The PDK used here is ASAP7 with modified .lib files: the timing, capacitance and power values were changed, while the .lef, .gds and wire RC files are unchanged. All results below are for the modified .lib, and differ from what the original PDK gives.

===== src/rtl/dma_req_arbiter_if.sv =====
// Handshake bundle between the DMA request arbiter, its layer controllers and the DMA engine.
// slave = arbiter view, master = requester/engine (environment) view.
interface dma_req_arbiter_if #(
  parameter int NUM_REQ = 4,
  parameter int ADDR_W  = 27,
  parameter int DATA_W  = 512
);
  logic [NUM_REQ-1:0]        req_in;
  logic [NUM_REQ*ADDR_W-1:0] req_start_addr;
  logic [NUM_REQ*ADDR_W-1:0] req_length;
  logic [NUM_REQ-1:0]        ack_out;
  logic [NUM_REQ-1:0]        dout_en_out;
  logic [NUM_REQ-1:0]        dout_eop_out;
  logic [DATA_W-1:0]         dout;
  logic                      eng_req;
  logic                      eng_ack;
  logic [ADDR_W-1:0]         eng_start_addr;
  logic [ADDR_W-1:0]         eng_length;
  logic                      eng_dout_en;
  logic                      eng_dout_eop;
  logic [DATA_W-1:0]         eng_dout;
  logic                      busy;
  logic                      err_len;
  logic [2:0]                err_id;

  modport slave (
    input  req_in, req_start_addr, req_length,
    input  eng_ack, eng_dout_en, eng_dout_eop, eng_dout,
    output ack_out, dout_en_out, dout_eop_out, dout,
    output eng_req, eng_start_addr, eng_length,
    output busy, err_len, err_id
  );

  modport master (
    output req_in, req_start_addr, req_length,
    output eng_ack, eng_dout_en, eng_dout_eop, eng_dout,
    input  ack_out, dout_en_out, dout_eop_out, dout,
    input  eng_req, eng_start_addr, eng_length,
    input  busy, err_len, err_id
  );
endinterface


===== src/rtl/dma_req_arbiter.sv =====
// Round-robin arbiter sharing one DMA engine among NUM_REQ layer controllers,
// steering engine strobes to the granted layer and checking delivered beat count.
module dma_req_arbiter #(
  parameter int NUM_REQ = 4,
  parameter int ADDR_W  = 27,
  parameter int DATA_W  = 512,
  parameter int CNT_W   = 27
) (
  input logic              clk,
  input logic              rst,
  dma_req_arbiter_if.slave bus
);
  localparam int IDX_W = 3;
  localparam logic [IDX_W:0]   NUM_REQ_L = (IDX_W+1)'(NUM_REQ);
  localparam logic [IDX_W-1:0] LAST_IDX  = IDX_W'(NUM_REQ-1);

  typedef enum logic [1:0] {IDLE, REQ, XFER, DONE} state_t;

  state_t             state;
  logic [IDX_W-1:0]   grant, ptr, pick, off;
  logic [IDX_W:0]     sum;
  logic [NUM_REQ-1:0] rot;
  logic               found;
  logic               eng_req_q, busy_q, err_len_q;
  logic [IDX_W-1:0]   err_id_q;
  logic [ADDR_W-1:0]  addr_q, len_q;
  logic [CNT_W-1:0]   cnt, cnt_inc;
  logic [NUM_REQ-1:0] ack_v, en_v, eop_v;
  logic [DATA_W-1:0]  dout_w;

  // Rotate requests so bit 0 is the pointer position; lowest set bit wins.
  assign rot = NUM_REQ'({bus.req_in, bus.req_in} >> ptr);

  always_comb begin
    found = 1'b0;
    off   = '0;
    for (int k = NUM_REQ-1; k >= 0; k--) begin
      if (rot[k]) begin
        found = 1'b1;
        off   = IDX_W'(k);
      end
    end
    sum  = {1'b0, ptr} + {1'b0, off};
    pick = IDX_W'((sum >= NUM_REQ_L) ? (sum - NUM_REQ_L) : sum);
  end

  assign cnt_inc = cnt + 1'b1;

  always_ff @(posedge clk or negedge rst) begin
    if (!rst) begin
      state     <= IDLE;
      grant     <= '0;
      ptr       <= '0;
      eng_req_q <= 1'b0;
      busy_q    <= 1'b0;
      addr_q    <= '0;
      len_q     <= '0;
      cnt       <= '0;
      err_len_q <= 1'b0;
      err_id_q  <= '0;
    end else begin
      case (state)
        IDLE: begin
          if (found) begin
            grant  <= pick;
            addr_q <= bus.req_start_addr[pick*ADDR_W +: ADDR_W];
            len_q  <= bus.req_length[pick*ADDR_W +: ADDR_W];
            busy_q <= 1'b1;
            state  <= REQ;
          end
        end
        // eng_req rises one cycle after entering REQ; acks are honoured only once it is up.
        REQ: begin
          if (eng_req_q && bus.eng_ack) begin
            eng_req_q <= 1'b0;
            cnt       <= '0;
            state     <= XFER;
          end else begin
            eng_req_q <= 1'b1;
          end
        end
        XFER: begin
          if (bus.eng_dout_en) begin
            cnt <= cnt_inc;
            if (bus.eng_dout_eop) begin
              if (ADDR_W'(cnt_inc) != len_q) begin
                err_len_q <= 1'b1;
                if (!err_len_q) err_id_q <= grant;
              end
              state <= DONE;
            end
          end
        end
        DONE: begin
          ptr    <= (grant == LAST_IDX) ? '0 : grant + 1'b1;
          busy_q <= 1'b0;
          state  <= IDLE;
        end
        default: state <= IDLE;
      endcase
    end
  end

  for (genvar i = 0; i < NUM_REQ; i++) begin : g_lane
    logic sel;
    assign sel      = (grant == IDX_W'(i));
    assign ack_v[i] = sel && (state == REQ) && eng_req_q && bus.eng_ack;
    assign en_v[i]  = sel && (state == XFER) && bus.eng_dout_en;
    assign eop_v[i] = en_v[i] && bus.eng_dout_eop;
  end

  assign dout_w             = bus.eng_dout;
  assign bus.dout           = dout_w;
  assign bus.ack_out        = ack_v;
  assign bus.dout_en_out    = en_v;
  assign bus.dout_eop_out   = eop_v;
  assign bus.eng_req        = eng_req_q;
  assign bus.eng_start_addr = addr_q;
  assign bus.eng_length     = len_q;
  assign bus.busy           = busy_q;
  assign bus.err_len        = err_len_q;
  assign bus.err_id         = err_id_q;
endmodule


===== src/flat_wrapper.sv =====
// flat-port wrapper written by rule: the top's interface ports become plain ports
module dma_req_arbiter_flat 
#(
  parameter int NUM_REQ = 4,
  parameter int ADDR_W  = 27,
  parameter int DATA_W  = 512,
  parameter int CNT_W   = 27
)
  (clk, rst, bus_req_in, bus_req_start_addr, bus_req_length, bus_eng_ack, bus_eng_dout_en, bus_eng_dout_eop, bus_eng_dout, bus_ack_out, bus_dout_en_out, bus_dout_eop_out, bus_dout, bus_eng_req, bus_eng_start_addr, bus_eng_length, bus_busy, bus_err_len, bus_err_id);
  dma_req_arbiter_if #(.NUM_REQ(NUM_REQ), .ADDR_W(ADDR_W), .DATA_W(DATA_W)) bus_i ();
  input logic clk;
  input logic rst;
  input wire logic [$bits(bus_i.req_in)-1:0] bus_req_in;
  input wire logic [$bits(bus_i.req_start_addr)-1:0] bus_req_start_addr;
  input wire logic [$bits(bus_i.req_length)-1:0] bus_req_length;
  input wire logic [$bits(bus_i.eng_ack)-1:0] bus_eng_ack;
  input wire logic [$bits(bus_i.eng_dout_en)-1:0] bus_eng_dout_en;
  input wire logic [$bits(bus_i.eng_dout_eop)-1:0] bus_eng_dout_eop;
  input wire logic [$bits(bus_i.eng_dout)-1:0] bus_eng_dout;
  output wire logic [$bits(bus_i.ack_out)-1:0] bus_ack_out;
  output wire logic [$bits(bus_i.dout_en_out)-1:0] bus_dout_en_out;
  output wire logic [$bits(bus_i.dout_eop_out)-1:0] bus_dout_eop_out;
  output wire logic [$bits(bus_i.dout)-1:0] bus_dout;
  output wire logic [$bits(bus_i.eng_req)-1:0] bus_eng_req;
  output wire logic [$bits(bus_i.eng_start_addr)-1:0] bus_eng_start_addr;
  output wire logic [$bits(bus_i.eng_length)-1:0] bus_eng_length;
  output wire logic [$bits(bus_i.busy)-1:0] bus_busy;
  output wire logic [$bits(bus_i.err_len)-1:0] bus_err_len;
  output wire logic [$bits(bus_i.err_id)-1:0] bus_err_id;
  assign bus_i.req_in = bus_req_in;
  assign bus_i.req_start_addr = bus_req_start_addr;
  assign bus_i.req_length = bus_req_length;
  assign bus_i.eng_ack = bus_eng_ack;
  assign bus_i.eng_dout_en = bus_eng_dout_en;
  assign bus_i.eng_dout_eop = bus_eng_dout_eop;
  assign bus_i.eng_dout = bus_eng_dout;
  assign bus_ack_out = bus_i.ack_out;
  assign bus_dout_en_out = bus_i.dout_en_out;
  assign bus_dout_eop_out = bus_i.dout_eop_out;
  assign bus_dout = bus_i.dout;
  assign bus_eng_req = bus_i.eng_req;
  assign bus_eng_start_addr = bus_i.eng_start_addr;
  assign bus_eng_length = bus_i.eng_length;
  assign bus_busy = bus_i.busy;
  assign bus_err_len = bus_i.err_len;
  assign bus_err_id = bus_i.err_id;
  dma_req_arbiter #(.NUM_REQ(NUM_REQ), .ADDR_W(ADDR_W), .DATA_W(DATA_W), .CNT_W(CNT_W)) u_core (.clk(clk), .rst(rst), .bus(bus_i));
endmodule

===== config.mk =====
export PLATFORM = asap7
export DESIGN_NAME = dma_req_arbiter_flat
export DESIGN_NICKNAME = d
export VERILOG_FILES = /design/src/rtl/dma_req_arbiter_if.sv /design/src/rtl/dma_req_arbiter.sv /design/src/flat_wrapper.sv
export SDC_FILE = /design/constraint.sdc
export NUM_CORES = 1
export LEC_CHECK = 0
export ABC_AREA = 1
export BUFFER_PORTS_ARGS = -buffer_cell BUFx2_ASAP7_75t_R
export CORE_AREA = 1.2 1.2 43.9 44.1
export CORNER = TC
export DETAILED_ROUTE_END_ITERATION = 12
export DIE_AREA = 0 0 45.1 45.3
export PLACE_DENSITY_LB_ADDON = 0.08
export SETUP_SLACK_MARGIN = 5.0
export SLEW_MARGIN = 20
export SYNTH_ARGS = -nofsm -noshare
export SYNTH_HDL_FRONTEND = slang
export SYNTH_SLANG_ARGS = --single-unit
export TC_NLDM_LIB_FILES = /design/modified/asap7sc7p5t_AO_RVT_TT_nldm_211120.lib /design/modified/asap7sc7p5t_INVBUF_RVT_TT_nldm_220122.lib /design/modified/asap7sc7p5t_OA_RVT_TT_nldm_211120.lib /design/modified/asap7sc7p5t_SIMPLE_RVT_TT_nldm_211120.lib /design/modified/asap7sc7p5t_SEQ_RVT_TT_nldm_220123.lib
export TNS_END_PERCENT = 1

===== constraint.sdc =====
# times in ps, capacitances in fF
create_clock -name clk -period 1482 [get_ports clk]
set_input_delay 148.2 -clock clk [delete_from_list [all_inputs] [get_ports clk]]
set_output_delay 148.2 -clock clk [all_outputs]
set_load 1 [all_outputs]

===== asap7_excerpts/config.mk =====
# Excerpt of asap7/config.mk
# The design's config.mk overrides what is set with ?=.
export DONT_USE_CELLS          = *x1p*_ASAP7* *xp*_ASAP7*
export DONT_USE_CELLS          += SDF* ICG*
export MIN_ROUTING_LAYER       ?= M2
export MIN_CLK_ROUTING_LAYER   ?= M4
export MAX_ROUTING_LAYER       ?= M7

===== asap7_excerpts/tech.lef =====
# Excerpt of asap7/lef/asap7_tech_1x_201209.lef
LAYER M1
  TYPE ROUTING ;
  DIRECTION VERTICAL ;
  PITCH 0.036 ;
  WIDTH 0.018 ;
END M1
LAYER M2
  TYPE ROUTING ;
  DIRECTION HORIZONTAL ;
  WIDTH 0.018 ;
  PITCH 0.045 0.036 ;
END M2
LAYER M3
  TYPE ROUTING ;
  DIRECTION VERTICAL ;
  PITCH 0.036 ;
  WIDTH 0.018 ;
END M3
LAYER M4
  TYPE ROUTING ;
  DIRECTION HORIZONTAL ;
  PITCH 0.048 ;
  WIDTH 0.024 ;
END M4
LAYER M5
  TYPE ROUTING ;
  DIRECTION VERTICAL ;
  PITCH 0.048 ;
  WIDTH 0.024 ;
END M5
LAYER M6
  TYPE ROUTING ;
  DIRECTION HORIZONTAL ;
  PITCH 0.064 ;
  WIDTH 0.032 ;
END M6
LAYER M7
  TYPE ROUTING ;
  DIRECTION VERTICAL ;
  PITCH 0.064 ;
  WIDTH 0.032 ;
  TYPE ROUTING ;
  DIRECTION VERTICAL ;
END M7
# Excerpt of asap7/lef/asap7sc7p5t_28_R_1x_220121a.lef
SITE asap7sc7p5t
  CLASS CORE ;
  SIZE 0.054 BY 0.270 ;
END asap7sc7p5t

===== asap7_excerpts/setRC.tcl =====
# Excerpt of asap7/setRC.tcl
# kohm/um and fF/um, for estimates until the routed wires are extracted.
set_layer_rc -layer M2 -resistance 4.62311E-02 -capacitance 1.84542E-01
set_layer_rc -layer M3 -resistance 3.63251E-02 -capacitance 1.53955E-01
set_layer_rc -layer M4 -resistance 2.03083E-02 -capacitance 1.89434E-01
set_layer_rc -layer M5 -resistance 1.93005E-02 -capacitance 1.71593E-01
set_layer_rc -layer M6 -resistance 1.18619E-02 -capacitance 1.76146E-01
set_layer_rc -layer M7 -resistance 1.25311E-02 -capacitance 1.47030E-01
set_wire_rc -signal -resistance 3.23151E-02 -capacitance 1.73323E-01
set_wire_rc -clock -resistance 5.13971E-02 -capacitance 1.44549E-01

===== asap7_excerpts/modified/cells.lib =====
/* modified .lib (not the original values) */
/* An excerpt, not the whole library; the values are the modified ones that the flow read. It holds,
   for a selection of cell families, the type with the most total area after synthesis of run 1.
   Some cells of the worst setup path after layout of run 1 are included. Some of that path's arcs
   have their delay table, with only the index points near the path's slews and loads. Further
   tables are examples, with their first few index points only. All files have the units and
   conditions of the first. Everything else is left out. */
/* /design/modified/asap7sc7p5t_AO_RVT_TT_nldm_211120.lib (modified) */
library (asap7sc7p5t_AO_RVT_TT_nldm_211120) {
  delay_model : table_lookup;
  capacitive_load_unit (1,ff);
  leakage_power_unit : "1pW";
  time_unit : "1ps";
  voltage_unit : "1V";
  input_threshold_pct_fall : 50;
  input_threshold_pct_rise : 50;
  nom_voltage : 0.7;
  output_threshold_pct_fall : 50;
  output_threshold_pct_rise : 50;
  slew_lower_threshold_pct_fall : 10;
  slew_lower_threshold_pct_rise : 10;
  slew_upper_threshold_pct_fall : 90;
  slew_upper_threshold_pct_rise : 90;
  lu_table_template (delay_template_7x7_x1) {
    variable_1 : input_net_transition;
    variable_2 : total_output_net_capacitance;
  }
  power_lut_template (power_template_7x7_x1) {
    variable_1 : input_transition_time;
    variable_2 : total_output_net_capacitance;
  }
  cell (AOI21x1_ASAP7_75t_R) {
    area : 0.11664;
    leakage_power () {
      value : 83.7929;
    }
    pin (Y) {
      direction : output;
      function : "(!A1 * !B) + (!A2 * !B)";
      timing () {
        related_pin : "A2";
        timing_sense : negative_unate;
        timing_type : combinational;
        cell_fall (delay_template_7x7_x1) {
          index_1 ("10, 20, 40");
          index_2 ("0.36, 0.72, 1.44");
          values ( \
            "7.74816, 8.84406, 10.9164", \
            "9.48972, 10.7456, 13.0942", \
            "12.0161, 13.6032, 16.4438" \
          );
        }
      }
      internal_power () {
        related_pin : "B";
        when : "(!A1 * !A2)";
        rise_power (power_template_7x7_x1) {
          index_1 ("5, 10, 20");
          index_2 ("0.36, 0.72, 1.44");
          values ( \
            "0.157267, 0.159714, 0.1627", \
            "0.153705, 0.156749, 0.159502", \
            "0.153543, 0.153505, 0.154461" \
          );
        }
      }
    }
    pin (A1) {
      direction : input;
      capacitance : 1.13477;
    }
    pin (A2) {
      direction : input;
      capacitance : 0.982555;
    }
    pin (B) {
      direction : input;
      capacitance : 1.15706;
    }
  }
}
/* /design/modified/asap7sc7p5t_INVBUF_RVT_TT_nldm_220122.lib (modified) */
library (asap7sc7p5t_INVBUF_RVT_TT_nldm_211120) {
  lu_table_template (delay_template_7x7_x1) {
    variable_1 : input_net_transition;
    variable_2 : total_output_net_capacitance;
  }
  power_lut_template (power_template_7x7_x1) {
    variable_1 : input_transition_time;
    variable_2 : total_output_net_capacitance;
  }
  cell (BUFx2_ASAP7_75t_R) {
    area : 0.0729;
    leakage_power () {
      value : 98.2267;
    }
    pin (Y) {
      direction : output;
      function : "A";
      internal_power () {
        related_pin : "A";
        rise_power (power_template_7x7_x1) {
          index_1 ("5, 10, 20");
          index_2 ("1.44, 2.88");
          values ( \
            "0.161627, 0.169357", \
            "0.158238, 0.165325", \
            "0.151182, 0.155706" \
          );
        }
      }
    }
    pin (A) {
      direction : input;
      capacitance : 0.464823;
    }
  }
  cell (BUFx3_ASAP7_75t_R) {
    area : 0.08748;
    pin (Y) {
      direction : output;
      function : "A";
      timing () {
        related_pin : "A";
        timing_sense : positive_unate;
        timing_type : combinational;
        cell_rise (delay_template_7x7_x1) {
          index_1 ("80, 160, 320");
          index_2 ("11.52, 23.04, 46.08, 92.16");
          values ( \
            "66.4478, 87.9788, 130.632, 216.07", \
            "80.2014, 101.658, 144.462, 230.257", \
            "98.3412, 119.652, 162.204, 247.64" \
          );
        }
      }
    }
    pin (A) {
      direction : input;
      capacitance : 0.547743;
    }
  }
  cell (INVx1_ASAP7_75t_R) {
    area : 0.04374;
    leakage_power () {
      value : 35.2996;
    }
    pin (Y) {
      direction : output;
      function : "!A";
    }
    pin (A) {
      direction : input;
      capacitance : 0.737714;
    }
  }
  cell (INVx2_ASAP7_75t_R) {
    area : 0.05832;
    pin (Y) {
      direction : output;
      function : "!A";
      timing () {
        related_pin : "A";
        timing_sense : negative_unate;
        timing_type : combinational;
        cell_rise (delay_template_7x7_x1) {
          index_1 ("40, 80, 160");
          index_2 ("1.44, 2.88");
          values ( \
            "16.0584, 21.6902", \
            "21.6269, 29.422", \
            "29.1888, 39.9442" \
          );
        }
      }
    }
    pin (A) {
      direction : input;
      capacitance : 1.41944;
    }
  }
}
/* /design/modified/asap7sc7p5t_OA_RVT_TT_nldm_211120.lib (modified) */
library (asap7sc7p5t_OA_RVT_TT_nldm_211120) {
  lu_table_template (delay_template_7x7_x1) {
    variable_1 : input_net_transition;
    variable_2 : total_output_net_capacitance;
  }
  cell (OAI21x1_ASAP7_75t_R) {
    area : 0.11664;
    leakage_power () {
      value : 114.87;
    }
    pin (Y) {
      direction : output;
      function : "(!A1 * !A2) + (!B)";
      timing () {
        related_pin : "A2";
        timing_sense : negative_unate;
        timing_type : combinational;
        cell_rise (delay_template_7x7_x1) {
          index_1 ("20, 40, 80, 160");
          index_2 ("0.72, 1.44, 2.88, 5.76");
          values ( \
            "16.8484, 20.4784, 27.1988, 40.5197", \
            "21.1474, 25.4802, 33.2109, 46.8798", \
            "27.2574, 32.5469, 42.2726, 58.4344", \
            "35.696, 42.9398, 55.3277, 75.1641" \
          );
        }
      }
    }
    pin (A1) {
      direction : input;
      capacitance : 0.978912;
    }
    pin (A2) {
      direction : input;
      capacitance : 0.838197;
    }
    pin (B) {
      direction : input;
      capacitance : 1.10061;
    }
  }
}
/* /design/modified/asap7sc7p5t_SIMPLE_RVT_TT_nldm_211120.lib (modified) */
library (asap7sc7p5t_SIMPLE_RVT_TT_nldm_211120) {
  lu_table_template (delay_template_7x7_x1) {
    variable_1 : input_net_transition;
    variable_2 : total_output_net_capacitance;
  }
  cell (AND2x2_ASAP7_75t_R) {
    area : 0.08748;
    pin (Y) {
      direction : output;
      function : "(A * B)";
      timing () {
        related_pin : "B";
        timing_sense : positive_unate;
        timing_type : combinational;
        cell_rise (delay_template_7x7_x1) {
          index_1 ("10, 20, 40");
          index_2 ("1.44, 2.88, 5.76");
          values ( \
            "31.9838, 37.464, 46.9952", \
            "36.617, 42.0567, 51.6162", \
            "44.3621, 49.9349, 59.6044" \
          );
        }
      }
    }
    pin (A) {
      direction : input;
      capacitance : 0.420494;
    }
    pin (B) {
      direction : input;
      capacitance : 0.4579;
    }
  }
  cell (AND3x1_ASAP7_75t_R) {
    area : 0.08748;
    leakage_power () {
      value : 96.7296;
    }
    pin (Y) {
      direction : output;
      function : "(A * B * C)";
    }
    pin (A) {
      direction : input;
      capacitance : 0.513087;
    }
    pin (B) {
      direction : input;
      capacitance : 0.481123;
    }
    pin (C) {
      direction : input;
      capacitance : 0.480492;
    }
  }
  cell (NAND2x1_ASAP7_75t_R) {
    area : 0.08748;
    leakage_power () {
      value : 93.0602;
    }
    pin (Y) {
      direction : output;
      function : "(!A) + (!B)";
    }
    pin (A) {
      direction : input;
      capacitance : 1.13871;
    }
    pin (B) {
      direction : input;
      capacitance : 1.13888;
    }
  }
  cell (NAND2x2_ASAP7_75t_R) {
    area : 0.1458;
    pin (Y) {
      direction : output;
      function : "(!A) + (!B)";
      timing () {
        related_pin : "B";
        timing_sense : negative_unate;
        timing_type : combinational;
        cell_rise (delay_template_7x7_x1) {
          index_1 ("20, 40");
          index_2 ("23.04, 46.08, 92.16");
          values ( \
            "98.1186, 176.279, 332.065", \
            "110.867, 188.757, 344.57" \
          );
        }
      }
    }
    pin (A) {
      direction : input;
      capacitance : 2.21036;
    }
    pin (B) {
      direction : input;
      capacitance : 2.34545;
    }
  }
  cell (NOR2x1_ASAP7_75t_R) {
    area : 0.08748;
    leakage_power () {
      value : 89.4485;
    }
    pin (Y) {
      direction : output;
      function : "(!A * !B)";
      timing () {
        related_pin : "B";
        timing_sense : negative_unate;
        timing_type : combinational;
        cell_rise (delay_template_7x7_x1) {
          index_1 ("5, 10, 20, 40");
          index_2 ("0.72, 1.44, 2.88");
          values ( \
            "10.0283, 13.6187, 20.5786", \
            "11.8504, 15.5299, 22.4143", \
            "14.979, 19.3067, 26.3801", \
            "19.1242, 24.905, 33.9899" \
          );
        }
      }
    }
    pin (A) {
      direction : input;
      capacitance : 1.22166;
    }
    pin (B) {
      direction : input;
      capacitance : 1.24096;
    }
  }
  cell (OR2x2_ASAP7_75t_R) {
    area : 0.08748;
    leakage_power () {
      value : 181.725;
    }
    pin (Y) {
      direction : output;
      function : "(A) + (B)";
      timing () {
        related_pin : "A";
        timing_sense : positive_unate;
        timing_type : combinational;
        cell_rise (delay_template_7x7_x1) {
          index_1 ("5, 10");
          index_2 ("1.44, 2.88, 5.76");
          values ( \
            "18.3163, 21.6561, 27.6307", \
            "20.0628, 23.4184, 29.3957" \
          );
        }
      }
    }
    pin (A) {
      direction : input;
      capacitance : 0.486448;
    }
    pin (B) {
      direction : input;
      capacitance : 0.499933;
    }
  }
  cell (TIEHIx1_ASAP7_75t_R) {
    area : 0.04374;
    leakage_power () {
      value : 0.815455;
    }
    pin (H) {
      direction : output;
      function : "1";
    }
  }
  cell (XOR2x2_ASAP7_75t_R) {
    area : 0.16038;
    leakage_power () {
      value : 303.905;
    }
    pin (Y) {
      direction : output;
      function : "(A * !B) + (!A * B)";
      timing () {
        related_pin : "A";
        timing_sense : positive_unate;
        timing_type : combinational;
        when : "!B";
        cell_rise (delay_template_7x7_x1) {
          index_1 ("5, 10, 20");
          index_2 ("1.44, 2.88");
          values ( \
            "26.6529, 31.1731", \
            "28.0487, 32.5658", \
            "30.6367, 35.1327" \
          );
        }
      }
    }
    pin (A) {
      direction : input;
      capacitance : 0.801128;
    }
    pin (B) {
      direction : input;
      capacitance : 0.845667;
    }
  }
}
/* /design/modified/asap7sc7p5t_SEQ_RVT_TT_nldm_220123.lib (modified) */
library (asap7sc7p5t_SEQ_RVT_TT_nldm_220123) {
  lu_table_template (delay_template_7x7) {
    variable_1 : input_net_transition;
    variable_2 : total_output_net_capacitance;
  }
  power_lut_template (passive_power_template_7x1) {
    variable_1 : input_transition_time;
  }
  cell (DFFASRHQNx1_ASAP7_75t_R) {
    area : 0.37908;
    leakage_power () {
      value : 271.242;
    }
    pin (QN) {
      direction : output;
      function : "IQN";
      timing () {
        related_pin : "CLK";
        timing_sense : non_unate;
        timing_type : rising_edge;
        cell_fall (delay_template_7x7) {
          index_1 ("10, 20");
          index_2 ("5.76, 11.52, 23.04");
          values ( \
            "97.2019, 122.713, 168.465", \
            "101.17, 126.684, 172.437" \
          );
        }
      }
    }
    pin (CLK) {
      direction : input;
      capacitance : 0.555479;
      internal_power () {
        when : "(!D * !RESETN * !SETN * !QN)";
        rise_power (passive_power_template_7x1) {
          index_1 ("5, 10, 20");
          values ( \
            "0.210941, 0.208645, 0.20479" \
          );
        }
      }
    }
    pin (D) {
      direction : input;
      capacitance : 0.674015;
    }
    pin (RESETN) {
      direction : input;
      capacitance : 0.887748;
    }
    pin (SETN) {
      direction : input;
      capacitance : 1.29534;
    }
    ff (IQN,IQNN) {
      clear : "!SETN";
      clocked_on : "CLK";
      next_state : "!D";
      preset : "!RESETN";
    }
  }
}

The following results are with the modified .lib, not the original.
* Cells and area after synthesis of run 1, for the excerpt's cell types
** Instances and area
- BUFx2 :: count 562, area of all instances 40.970 µm²
- DFFASRHQNx1 :: count 93, area of all instances 35.254 µm²
- AOI21x1 :: count 153, area of all instances 17.846 µm²
- AND3x1 :: count 119, area of all instances 10.410 µm²
- NOR2x1 :: count 109, area of all instances 9.535 µm²
- OAI21x1 :: count 72, area of all instances 8.398 µm²
- INVx1 :: count 141, area of all instances 6.167 µm²
- OR2x2 :: count 61, area of all instances 5.336 µm²
- AND2x2 :: count 55, area of all instances 4.811 µm²
- XOR2x2 :: count 8, area of all instances 1.283 µm²
- BUFx3 :: count 13, area of all instances 1.137 µm²
- NAND2x1 :: count 8, area of all instances 0.700 µm²
- NAND2x2 :: count 1, area of all instances 0.146 µm²
- INVx2 :: count 2, area of all instances 0.117 µm²
- TIEHIx1 :: count 1, area of all instances 0.044 µm²
- other types (18) :: count 198, area of all instances 21.506 µm²
- all cells :: count 1596, area of all instances 163.660 µm²

* Worst setup path after layout of run 1, arc by arc
Extracted parasitics: loads include the wires, and delays are computed at the effective capacitance, not at the whole load.
** Start of the path
- Path kind :: reg2reg
- Launch clock arrival :: 76.4 ps
** Arcs
- DFFASRHQNx1 :: pins CLK->QN, edges rise->fall, input wire delay 0.0 ps, input slew 19.8 ps, fanout 9, load 11.39 fF, arc delay 124.7 ps, arrival at the output 201.1 ps
- INVx2 :: pins A->Y, edges fall->rise, input wire delay 2.6 ps, input slew 114.1 ps, fanout 3, load 2.58 fF, arc delay 31.9 ps, arrival at the output 235.6 ps
- AND3x1 :: pins A->Y, edges rise->rise, input wire delay 0.1 ps, input slew 38.5 ps, fanout 1, load 1.34 fF, arc delay 51.4 ps, arrival at the output 287.1 ps
- AOI21x1 :: pins B->Y, edges rise->fall, input wire delay 0.1 ps, input slew 28.6 ps, fanout 2, load 2.24 fF, arc delay 17.3 ps, arrival at the output 304.6 ps
- OAI21x1 :: pins A2->Y, edges fall->rise, input wire delay 0.2 ps, input slew 41.5 ps, fanout 2, load 1.58 fF, arc delay 26.5 ps, arrival at the output 331.3 ps
- AOI21x1 :: pins A2->Y, edges rise->fall, input wire delay 0.1 ps, input slew 39.1 ps, fanout 1, load 1.36 fF, arc delay 15.9 ps, arrival at the output 347.3 ps
- NOR2x1 :: pins B->Y, edges fall->rise, input wire delay 0.1 ps, input slew 17.9 ps, fanout 2, load 1.87 fF, arc delay 20.6 ps, arrival at the output 368.0 ps
- AND2x2 :: pins B->Y, edges rise->rise, input wire delay 0.1 ps, input slew 27.3 ps, fanout 4, load 4.64 fF, arc delay 50.6 ps, arrival at the output 418.7 ps
- INVx3 :: pins A->Y, edges rise->fall, input wire delay 0.4 ps, input slew 40.5 ps, fanout 46, load 35.35 fF, arc delay 54.3 ps, arrival at the output 473.4 ps
- AO21x2 :: pins B->Y, edges fall->fall, input wire delay 2.4 ps, input slew 101.5 ps, fanout 2, load 3.68 fF, arc delay 48.6 ps, arrival at the output 524.4 ps
- NAND2x2 :: pins B->Y, edges fall->rise, input wire delay 0.3 ps, input slew 20.9 ps, fanout 17, load 23.16 fF, arc delay 97.2 ps, arrival at the output 621.8 ps
- BUFx3 :: pins A->Y, edges rise->rise, input wire delay 2.6 ps, input slew 195.4 ps, fanout 18, load 24.40 fF, arc delay 100.4 ps, arrival at the output 724.8 ps
- BUFx3 :: pins A->Y, edges rise->rise, input wire delay 16.7 ps, input slew 128.2 ps, fanout 21, load 30.99 fF, arc delay 100.5 ps, arrival at the output 842.0 ps
- OAI21x1 :: pins B->Y, edges rise->fall, input wire delay 22.8 ps, input slew 161.4 ps, fanout 1, load 1.23 fF, arc delay 37.1 ps, arrival at the output 901.9 ps
- AOI21x1 :: pins A1->Y, edges fall->rise, input wire delay 0.1 ps, input slew 43.7 ps, fanout 1, load 0.83 fF, arc delay 16.9 ps, arrival at the output 919.0 ps
** End of the path
- Arrival time :: 919.0 ps
- Required time :: 1534.1 ps
- Slack :: 615.1 ps

The following results are with the modified .lib, not the original.
==> impl_metrics.csv, run 1 <==
group,metric,value,unit
run_status,run_status,"finished, final reports clean",
synth,post_synth.cell_area_avg,0.103,sq um
timing,slew_headroom,36.8,%
worst_setup_path,worst-path-max-fanout,46,
global_route,first_global_vias,11900,
floorplanning,die_w,45.1,um
timing,slew_limit_fails,0,
detailed_routing,vias,12500,
clock_tree,hold_bufs_at_cts,0,
final_layout,final_core_utilization,8.99,%
floorplanning,effective_utilization_at_floorplan,9.00,%
floorplanning,die_area,2040,sq um
synth,yosys_warnings,1,
placement,buffer_ports.inserted,295,
worst_setup_path,critical-path-max-stage-delay,125,ps
final_layout,drive_gt1_share,32.9,%
synth,synth_sequential_area_ratio,21.5,%
timing,timing.final.crit_period,867,ps
worst_setup_path,critical-path-top-delay-family,"buffers and inverters",
global_route,groute.usage.overall,4.28,%
worst_setup_path,crit_type,"flop to flop",
global_route,grt_pass1_wl,9880,um
timing,clock_skews,6.20,ps
worst_setup_path,critical_path.n_buffers_inverters,4,
power,power.density_cell_area,4430,nW/um^2
timing,min_period_over_period,58.5,%
detailed_routing,avgRoutedWirePerCell,4.11,um
synth,dominant_synthesized_flop_cell,"DFFASRHQNx1_ASAP7_75t_R",
clock_tree,cts_repair_resize_count,0,
worst_setup_path,crit-reg2reg-launch,"u_core.ptr[0]",
global_route,grt-ovfl-total,0,
min_path,min_from,"u_core.cnt[12]",
placement,routabilityCongestion,0.519,
timing,maximum_achievable_frequency,1150,MHz
floorplanning,die_h,45.3,um
clock_tree,insertion_delay,77,ps
synth,cells_after_synth,1596,
timing,timing_hold_violations_final,0,
detailed_routing,wl_m4,737,um
clock_tree,numCtsBuffers,9,
detailed_routing,vias_per_cell,6.84,
clock_tree,clk_path_buf_depth,2,
job,drv.max_cap_violation_count,0,
min_path,hold_end,"u_core.cnt[12]",
worst_setup_path,worstPathArrival,919,ps
worst_setup_path,critPathRequiredTime,1534,ps
min_path,whs_path_depth,1,
detailed_routing,drt-total-wl,7520,um
final_layout,insertedDiodeCount,0,
timing,rsz0062_at_grt,"false",
clock_tree,cts.sinks,93,
power,power.ir.vdd_worst,1.07,mV
power,p_total,0.000724,W
timing,timing_worst_slew_pin_value,202,ps
synth,yosys_register_bits,93,
clock_tree,clk_pin_slew,20,ps
worst_setup_path,cpMaxStageDelayCell,"DFFASRHQNx1_ASAP7_75t_R",
power,total_leakage_power,95.7,nW
detailed_routing,route.top_layer_used,"M7",
worst_setup_path,rrSetupSlack,615,ps
final_layout,seqCellArea,35.3,sq um
timing,report.final.setup_viol,0,
detailed_routing,drt-pass1-iter-count,4,
global_route,grt_max_degree,74,
detailed_routing,drt_iter0_markers,114,
clock_tree,tritoncts,"built",
floorplanning,num_rows,158,
worst_setup_path,critical_path.most_common_cell,"AOI21x1_ASAP7_75t_R",
clock_tree,ctsHtreeMaxLevel,3,
floorplanning,top_level_ports,1321,
worst_setup_path,crit_path_cell_trace,"INVx2, AND3x1, AOI21x1, OAI21x1, AOI21x1, NOR2x1, AND2x2, INVx3, AO21x2, NAND2x2, BUFx3, BUFx3, OAI21x1, AOI21x1",
detailed_routing,m3WireLength,3200,um
placement,hpwlAfterDp,6080,um
detailed_routing,wl_m2,2860,um
synth,netlist_area,164,sq um
worst_setup_path,cp-start-kind,"flop",
final_layout,final_net_count,2166,
clock_tree,root_buffer,"BUFx16f_ASAP7_75t_R",
worst_setup_path,endpoint_kind,"flop",
detailed_routing,drcViolationCount,0,
worst_setup_path,reg2reg_to,"u_core.bus.eng_length[3]",
final_layout,multi_input_area,79.0,sq um
clock_tree,postCtsSetupRepairBufs,0,
final_layout,area_delta_synth_final,-0.178,%
placement,numPlacedInstances,1813,
final_layout,final.fill_count,7072,
worst_setup_path,ff_to_ff_path_depth,14,
final_layout,final_cells,1828,
min_path,min_path_type,"flop to flop",
synth,post_synth_num_cell_types,33,
synth,synth-async-reset-ratio,100,%
detailed_routing,final_ant_viol_nets,0,
floorplanning,core,1820,sq um
timing,totalNegativeSetupSlack,0,ps
-- layer usage --
layer	global-route usage, %	up-vias
M5	1.72	342
M4	2.15	720
M2	8.69	6440
M6	1.30	12
M7	0	-
M1	-	4241
M3	7.82	748
-- cells by family after synthesis --
| kind of cell | share of synthesized area [%] |
|---|---|
| simple gates | 21.9 |
| other cells | 0.0535 |
| xor+xnor | 0.882 |
| flops | 21.5 |
| buf+inv | 30.2 |
| compound gates | 25.5 |
-- synth_stat cells (5+ instances only) --
| library cell | n | area [sq um] |
|---|---|---|
| AND2x2_ASAP7_75t_R | 55 | 4.81 |
| AND3x1_ASAP7_75t_R | 119 | 10.4 |
| AO21x1_ASAP7_75t_R | 77 | 6.74 |
| AO32x1_ASAP7_75t_R | 16 | 1.87 |
| AOI211x1_ASAP7_75t_R | 15 | 2.62 |
| AOI21x1_ASAP7_75t_R | 153 | 17.8 |
| BUFx2_ASAP7_75t_R | 562 | 41.0 |
| BUFx3_ASAP7_75t_R | 13 | 1.14 |
| BUFx6f_ASAP7_75t_R | 5 | 0.729 |
| DFFASRHQNx1_ASAP7_75t_R | 93 | 35.3 |
| INVx1_ASAP7_75t_R | 141 | 6.17 |
| NAND2x1_ASAP7_75t_R | 8 | 0.700 |
| NOR2x1_ASAP7_75t_R | 109 | 9.54 |
| NOR3x1_ASAP7_75t_R | 6 | 0.962 |
| OA21x2_ASAP7_75t_R | 11 | 1.12 |
| OAI21x1_ASAP7_75t_R | 72 | 8.40 |
| OAI22x1_ASAP7_75t_R | 11 | 1.60 |
| OR2x2_ASAP7_75t_R | 61 | 5.34 |
| OR3x1_ASAP7_75t_R | 36 | 3.15 |
| OR4x1_ASAP7_75t_R | 7 | 0.714 |
| XOR2x2_ASAP7_75t_R | 8 | 1.28 |
-- worst register-to-register path, delay by kind of cell, from the launching register on --
kind	cells	stage delay, ps
buffers and inverters	4	309
AOI/OAI and AO/OA	6	188
and+or+nand+nor	4	220
DFF	1	125
-- registers in the layout (all words and copies together), names as in the netlist --
signal,cells
u_core.bus.eng_length,27
u_core.bus.eng_start_addr,27
u_core.cnt,27
u_core.ptr,3
u_core.bus.err_id,2
u_core.grant,2
u_core.state,2
u_core.bus.busy,1
u_core.bus.eng_req,1
u_core.bus.err_len,1
-- metrics by stage --
stage	area [sq um]	hold slack (ps)	setup slack, ps
3_3_place_gp	160	79.3	587
2_1_floorplan	168	71.6	922
6_report	163	77.5	615
5_1_grt	163	71.2	563
4_1_cts	163	71.6	607
3_5_place_dp	160	77.9	585
-- placed cells by master, fill, tap and decap left out, types with 55 or more instances in the layout --
cell	instances
OAI21x1_ASAP7_75t_R	72
AND2x2_ASAP7_75t_R	55
AND3x1_ASAP7_75t_R	119
NOR2x1_ASAP7_75t_R	109
INVx1_ASAP7_75t_R	139
TIEHIx1_ASAP7_75t_R	93
OR2x2_ASAP7_75t_R	61
DFFASRHQNx1_ASAP7_75t_R	93
AOI21x1_ASAP7_75t_R	153
AO21x1_ASAP7_75t_R	77
BUFx2_ASAP7_75t_R	294
-- report_power, final --
| group | leakage (nW) | total, W | internal, W | switching (W) |
|---|---|---|---|---|
| Clock | 3.94 | 0.0000834 | 0.0000456 | 0.0000378 |
| Combinational | 76.9 | 0.000533 | 0.000162 | 0.000370 |
| Sequential | 14.8 | 0.000108 | 0.0000851 | 0.0000230 |
| Total | 95.7 | 0.000724 | 0.000293 | 0.000431 |
-- worst max path at each step --
stage                       start                           end  slack [ps]  depth (start not counted)
floorplan           bus_req_in[2]  u_core.bus.eng_start_addr[2]         922                         14
global placement    bus_req_in[2]      u_core.bus.eng_length[3]         587                         15
detailed placement  bus_req_in[2]      u_core.bus.eng_length[2]         585                         15
CTS                 u_core.ptr[0]      u_core.bus.eng_length[2]         607                         14
global route        u_core.ptr[0]      u_core.bus.eng_length[3]         563                         14
finish              u_core.ptr[0]      u_core.bus.eng_length[3]         615                         14
-- area by class of cell --
class / count / share of cell area [%]
Inverter: 144 / 3.94
Tie cell: 94 / 2.52
Sequential cell: 93 / 21.6
Tap cell: 396 / 7.07
Clock buffer: 12 / 2.09
Clock inverter: 2 / 0.0714
Multi-Input combinational cell: 776 / 48.3
Timing Repair Buffer: 311 / 14.4
Note: power is estimated with default switching activity, not from simulation.
==> inputs of run 2 (changes only) <==
- CORE_AREA: 1.2 1.2 43.9 44.1 -> 1.2 1.2 44.2 44.4
- DIE_AREA: 0 0 45.1 45.3 -> 0 0 45.4 45.6
- clock period: 1482 -> 860 ps (I/O delays scaled with it)
The following results are with the modified .lib, not the original.
==> impl_metrics.csv, run 2 (synthesized netlist as in run 1, its figures left out) <==
group,metric,value,unit
run_status,run_status,"finished, final reports clean",
timing,maximum_achievable_frequency,1450,MHz
worst_setup_path,endpoint_kind,"flop",
worst_setup_path,critPathRequiredTime,916,ps
detailed_routing,final_ant_viol_nets,0,
detailed_routing,drcViolationCount,0,
floorplanning,num_rows,159,
detailed_routing,vias,12600,
timing,clock_skews,7.77,ps
timing,slew_headroom,33.0,%
floorplanning,core,1840,sq um
power,power.combinational.fraction,74.1,%
worst_setup_path,critical-path-top-delay-family,"simple AND/OR/NAND/NOR gates",
worst_setup_path,worst-path-max-fanout,38,
detailed_routing,wl_m2,2830,um
timing,totalNegativeSetupSlack,0,ps
worst_setup_path,cp-start-kind,"flop",
clock_tree,hold_bufs_at_cts,0,
worst_setup_path,critical_path.most_common_cell,"AOI21x1_ASAP7_75t_R",
final_layout,seqCellArea,35.3,sq um
global_route,grt-ovfl-total,0,
global_route,grt_pass1_wl,9670,um
detailed_routing,drt_iter0_markers,153,
power,net-switching-power,0.000755,W
final_layout,drive_gt1_share,33.3,%
timing,min_period_over_period,80.1,%
power,share_seq_of_total_power,14.7,%
detailed_routing,avgRoutedWirePerCell,4.02,um
global_route,grt_max_degree,59,
global_route,groute.usage.overall,4.15,%
clock_tree,ctsHtreeMaxLevel,3,
clock_tree,insertion_delay,79,ps
floorplanning,die_w,45.4,um
worst_setup_path,crit_type,"flop to flop",
power,power.ir.vdd_worst,2.43,mV
timing,rsz0062_at_grt,"false",
final_layout,layout_commonest_cell,"BUFx2_ASAP7_75t_R",
power,share_clk_of_total_power,11.1,%
power,power.density_cell_area,7700,nW/um^2
final_layout,final_net_count,2172,
timing,report.final.setup_viol,0,
power,total_leakage_power,96.5,nW
timing,timing_hold_violations_final,0,
power,internal_power,0.000509,W
detailed_routing,vias_per_cell,6.84,
final_layout,multi_input_area,79.0,sq um
power,power.share.switching,59.7,%
global_route,first_global_vias,11900,
placement,hpwlAfterDp,5970,um
min_path,min_path_type,"input port to async pin",
detailed_routing,wl_m4,634,um
worst_setup_path,cpMaxStageDelayCell,"DFFASRHQNx1_ASAP7_75t_R",
placement,routabilityCongestion,0.526,
detailed_routing,m3WireLength,3220,um
worst_setup_path,reg2reg_to,"u_core.bus.eng_start_addr[19]",
worst_setup_path,crit_path_cell_trace,"INVx2, AND3x1, AOI21x1, OAI21x1, AOI21x1, NOR2x1, AND2x2, INVx3, NAND2x1, BUFx6f, BUFx16f, AND2x2, OAI21x1, AOI21x1",
final_layout,final.fill_count,7195,
final_layout,final_core_utilization,8.91,%
floorplanning,effective_utilization_at_floorplan,8.88,%
clock_tree,postCtsSetupRepairBufs,0,
timing,timing.final.crit_period,689,ps
floorplanning,top_level_ports,1321,
clock_tree,root_buffer,"BUFx16f_ASAP7_75t_R",
worst_setup_path,critical-path-max-stage-delay,123,ps
clock_tree,clk_path_buf_depth,2,
job,drv.max_cap_violation_count,0,
worst_setup_path,critical_path.n_buffers_inverters,4,
clock_tree,numCtsBuffers,9,
timing,slew_limit_fails,0,
worst_setup_path,crit-reg2reg-launch,"u_core.ptr[0]",
worst_setup_path,worstPathArrival,745,ps
clock_tree,tritoncts,"built",
final_layout,area_delta_synth_final,0.365,%
final_layout,insertedDiodeCount,0,
clock_tree,clk_pin_slew,21,ps
worst_setup_path,ff_to_ff_path_depth,14,
placement,placement.setup.worst_slack,185,ps
detailed_routing,drt-total-wl,7400,um
worst_setup_path,rrSetupSlack,171,ps
clock_tree,cts_repair_resize_count,0,
clock_tree,cts.sinks,93,
placement,buffer_ports.inserted,295,
detailed_routing,drt-pass1-iter-count,4,
final_layout,most-common-layout-cells,"BUFx2_ASAP7_75t_R, AOI21x1_ASAP7_75t_R, INVx1_ASAP7_75t_R",
timing,timing.final.ws_setup,171,ps
floorplanning,die_h,45.6,um
floorplanning,die_area,2070,sq um
timing,timing_worst_slew_pin_value,214,ps
run 2: metal layers:
layer / GRT usage [%] / share of wire, % / vias to the layer above
M7: 0.117 / 0.34 / -
M6: 1.10 / 2.4 / 16
M5: 1.73 / 6.9 / 316
M4: 1.80 / 8.6 / 776
M3: 7.66 / 43 / 726
M2: 8.54 / 38 / 6481
M1: - / - / 4255
run 2: how the worst max path moves through the flow:
stage / startpoint / end / slack (ps) / depth (start not counted)
4_1_cts: u_core.ptr[0] / u_core.bus.eng_length[4] / 186 / 12
2_1_floorplan: u_core.ptr[0] / u_core.bus.eng_start_addr[2] / 329 / 15
3_5_place_dp: u_core.ptr[0] / u_core.bus.eng_length[4] / 185 / 12
3_3_place_gp: u_core.ptr[0] / u_core.bus.eng_length[4] / 183 / 12
6_report: u_core.ptr[0] / u_core.bus.eng_start_addr[19] / 171 / 14
5_1_grt: u_core.ptr[0] / u_core.bus.eng_length[10] / 122 / 12
run 2: worst register-to-register path: cells and delay by family (launching register included):
family	cells	stage delay [ps]
AO/OA/AOI/OAI	5	92
flip-flops	1	123
AND/OR/NAND/NOR	5	269
buffers and inverters	4	183
run 2: layout make-up:
cell class / count / area share (%)
multi-input combinational: 776 / 48.1
sequential: 93 / 21.5
timing repair buffer: 317 / 14.9
tap: 398 / 7.07
inverter: 144 / 3.93
tie: 94 / 2.50
clock buffer: 10 / 1.83
clock inverter: 6 / 0.284
run 2: stage by stage:
| stage | hold slack (ps) | power, W | instances | area (sq um) |
|---|---|---|---|---|
| 3_5_place_dp | 77.5 | 0.00117 | 1821 | 160 |
| 3_3_place_gp | 78.7 | 0.00117 | 1821 | 160 |
| 4_1_cts | 2.40 | 0.00131 | 1837 | 164 |
| 5_1_grt | 5.79 | 0.00137 | 1838 | 164 |
| 2_1_floorplan | 61.0 | 0.000945 | 1688 | 168 |
| 6_report | 12.4 | 0.00126 | 1838 | 164 |
run 2: power groups by stage:
stage | Combinational (W) | Sequential, W | Clock [W]
CTS | 0.000976 | 0.000189 | 0.000148
global route | 0.00103 | 0.000192 | 0.000152
detailed placement | 0.000974 | 0.000191 | 0
finish | 0.000937 | 0.000186 | 0.000140
floorplan | 0.000770 | 0.000175 | 0
global placement | 0.000978 | 0.000192 | 0
==> inputs of run 3 (changes only) <==
- CORE_AREA: 1.2 1.2 44.2 44.4 -> 1.2 1.2 44 44.2
- DIE_AREA: 0 0 45.4 45.6 -> 0 0 45.2 45.4
- clock period: 860 -> 570 ps (I/O delays scaled with it)
The following results are with the modified .lib, not the original.
==> impl_metrics.csv, run 3 (synthesized netlist as in run 1, its figures left out) <==
group,metric,value,unit
run_status,run_status,"finished, final reports clean",
min_path,min_path_type,"input port to async pin",
timing,timing.final.ws_setup,31.2,ps
power,p_total,0.00200,W
worst_setup_path,critPathRequiredTime,623,ps
timing,report.final.setup_viol,0,
final_layout,most-common-layout-cells,"BUFx2_ASAP7_75t_R, AOI21x1_ASAP7_75t_R, INVx1_ASAP7_75t_R",
global_route,groute.usage.overall,4.30,%
floorplanning,core,1820,sq um
global_route,grt-ovfl-total,0,
power,power.share.switching,57.9,%
detailed_routing,wl_m2,2800,um
floorplanning,num_rows,158,
final_layout,final_core_utilization,9.25,%
timing,timing_hold_violations_final,0,
floorplanning,die_w,45.2,um
timing,timing.final.crit_period,539,ps
timing,totalNegativeSetupSlack,0,ps
detailed_routing,drt_iter0_markers,126,
detailed_routing,wl_m4,715,um
timing,maximum_achievable_frequency,1860,MHz
floorplanning,effective_utilization_at_floorplan,8.98,%
worst_setup_path,endpoint_kind,"flop",
worst_setup_path,critical-path-max-stage-delay,72,ps
clock_tree,root_buffer,"BUFx16f_ASAP7_75t_R",
power,total_leakage_power,101,nW
worst_setup_path,ff_to_ff_path_depth,15,
worst_setup_path,cpMaxStageDelayCell,"DFFASRHQNx1_ASAP7_75t_R",
floorplanning,die_h,45.4,um
final_layout,drive_gt1_share,35.0,%
floorplanning,top_level_ports,1321,
clock_tree,insertion_delay,76,ps
placement,routabilityCongestion,0.529,
detailed_routing,drcViolationCount,0,
power,power.density_cell_area,11800,nW/um^2
timing,slew_headroom,35.2,%
worst_setup_path,critical_path.most_common_cell,"AOI21x1_ASAP7_75t_R",
clock_tree,tritoncts,"built",
final_layout,seqCellArea,35.3,sq um
global_route,grt_pass1_wl,9900,um
final_layout,area_delta_synth_final,3.02,%
timing,min_period_over_period,94.5,%
detailed_routing,drt-pass1-iter-count,3,
power,power.combinational.fraction,75.4,%
detailed_routing,vias,12700,
clock_tree,ctsHtreeMaxLevel,3,
power,net-switching-power,0.00116,W
detailed_routing,drt-total-wl,7540,um
worst_setup_path,crit_path_cell_trace,"BUFx6f, INVx2, AND3x1, AOI21x1, OAI21x1, AOI21x1, NOR2x1, NOR2x1, INVx3, BUFx6f, BUFx6f, AND3x1, AO21x1, AOI21x1, AOI21x1",
floorplanning,die_area,2050,sq um
worst_setup_path,reg2reg_to,"u_core.bus.eng_length[2]",
detailed_routing,final_ant_viol_nets,0,
power,share_clk_of_total_power,10.7,%
detailed_routing,route.top_layer_used,"M7",
detailed_routing,m3WireLength,3290,um
timing,slew_limit_fails,0,
clock_tree,clk_pin_slew,21,ps
power,power.ir.vdd_worst,3.73,mV
final_layout,final.fill_count,7138,
worst_setup_path,rrSetupSlack,31,ps
final_layout,layout_commonest_cell,"BUFx2_ASAP7_75t_R",
global_route,first_global_vias,11900,
timing,clock_skews,5.38,ps
clock_tree,postCtsSetupRepairBufs,0,
power,internal_power,0.000841,W
worst_setup_path,crit-reg2reg-launch,"u_core.ptr[0]",
timing,rsz0062_at_grt,"true",
placement,placement.setup.worst_slack,12.8,ps
final_layout,insertedDiodeCount,0,
worst_setup_path,crit_type,"flop to flop",
clock_tree,numCtsBuffers,9,
timing,timing_worst_slew_pin_value,207,ps
job,drv.max_cap_violation_count,0,
worst_setup_path,worstPathArrival,592,ps
detailed_routing,vias_per_cell,6.77,
placement,buffer_ports.inserted,295,
final_layout,final_net_count,2210,
clock_tree,cts.sinks,93,
worst_setup_path,cp-start-kind,"flop",
global_route,grt_max_degree,43,
detailed_routing,avgRoutedWirePerCell,4.02,um
final_layout,multi_input_area,79.0,sq um
clock_tree,clk_path_buf_depth,2,
power,share_seq_of_total_power,13.8,%
worst_setup_path,worst-path-max-fanout,35,
placement,hpwlAfterDp,6290,um
-- run 3: stage by stage --
step | cells | hold slack [ps] | instance area [sq um]
2_1_floorplan | 1688 | 32.0 | 168
3_3_place_gp | 1857 | 78.9 | 165
3_5_place_dp | 1857 | 79.7 | 165
4_1_cts | 1874 | 7.40 | 169
5_1_grt | 1874 | 13.7 | 169
6_report | 1874 | 21.1 | 169
-- run 3: power groups by stage --
| stage | Clock, W | Combinational (W) | Sequential (W) |
|---|---|---|---|
| 6_report | 0.000215 | 0.00151 | 0.000277 |
| 5_1_grt | 0.000233 | 0.00165 | 0.000283 |
| 4_1_cts | 0.000226 | 0.00158 | 0.000279 |
| 3_5_place_dp | 0 | 0.00158 | 0.000283 |
| 3_3_place_gp | 0 | 0.00158 | 0.000284 |
| 2_1_floorplan | 0 | 0.00116 | 0.000264 |
-- run 3: worst max-delay path by stage --
stage                              from                             to  slack [ps]  cells after the start
after floorplan           u_core.ptr[0]   u_core.bus.eng_start_addr[2]          39                     15
after global placement    u_core.ptr[0]      u_core.bus.eng_length[23]           9                     15
after detailed placement  u_core.ptr[0]  u_core.bus.eng_start_addr[16]          13                     15
after CTS                 u_core.ptr[0]  u_core.bus.eng_start_addr[16]           9                     15
after global routing      u_core.ptr[0]       u_core.bus.eng_length[2]          -2                     15
final                     u_core.ptr[0]       u_core.bus.eng_length[2]          31                     15
-- run 3: area by class of cell --
type | instances | area share, %
Sequential cell | 93 | 20.9
Multi-Input combinational cell | 776 | 46.9
Tap cell | 396 | 6.85
Clock buffer | 10 | 1.83
Inverter | 144 | 3.83
Timing Repair Buffer | 355 | 17.0
Clock inverter | 6 | 0.268
Tie cell | 94 | 2.44
-- run 3: what timing repair did --
| item | CTS | global route |
|---|---|---|
| resized for setup | 0 | 2 |
| hold buffers | 1 | 0 |
| setup endpoints to repair | 0 | 42 |
| endpoints found under the hold margin | 13 | 0 |
-- run 3: layer usage --
layer  vias up  GRT usage [%]
M4         848           2.04
M2        6550           8.55
M3         617           8.02
M5         332           1.71
M7           -         0.0646
M1        4331              -
M6          18           1.34
-- run 3: critical path, delay by kind of cell (launching register included) --
kind | cells | cell delay (ps)
compound gates | 6 | 104
buf+inv | 5 | 168
flops | 1 | 72
simple gates | 4 | 139
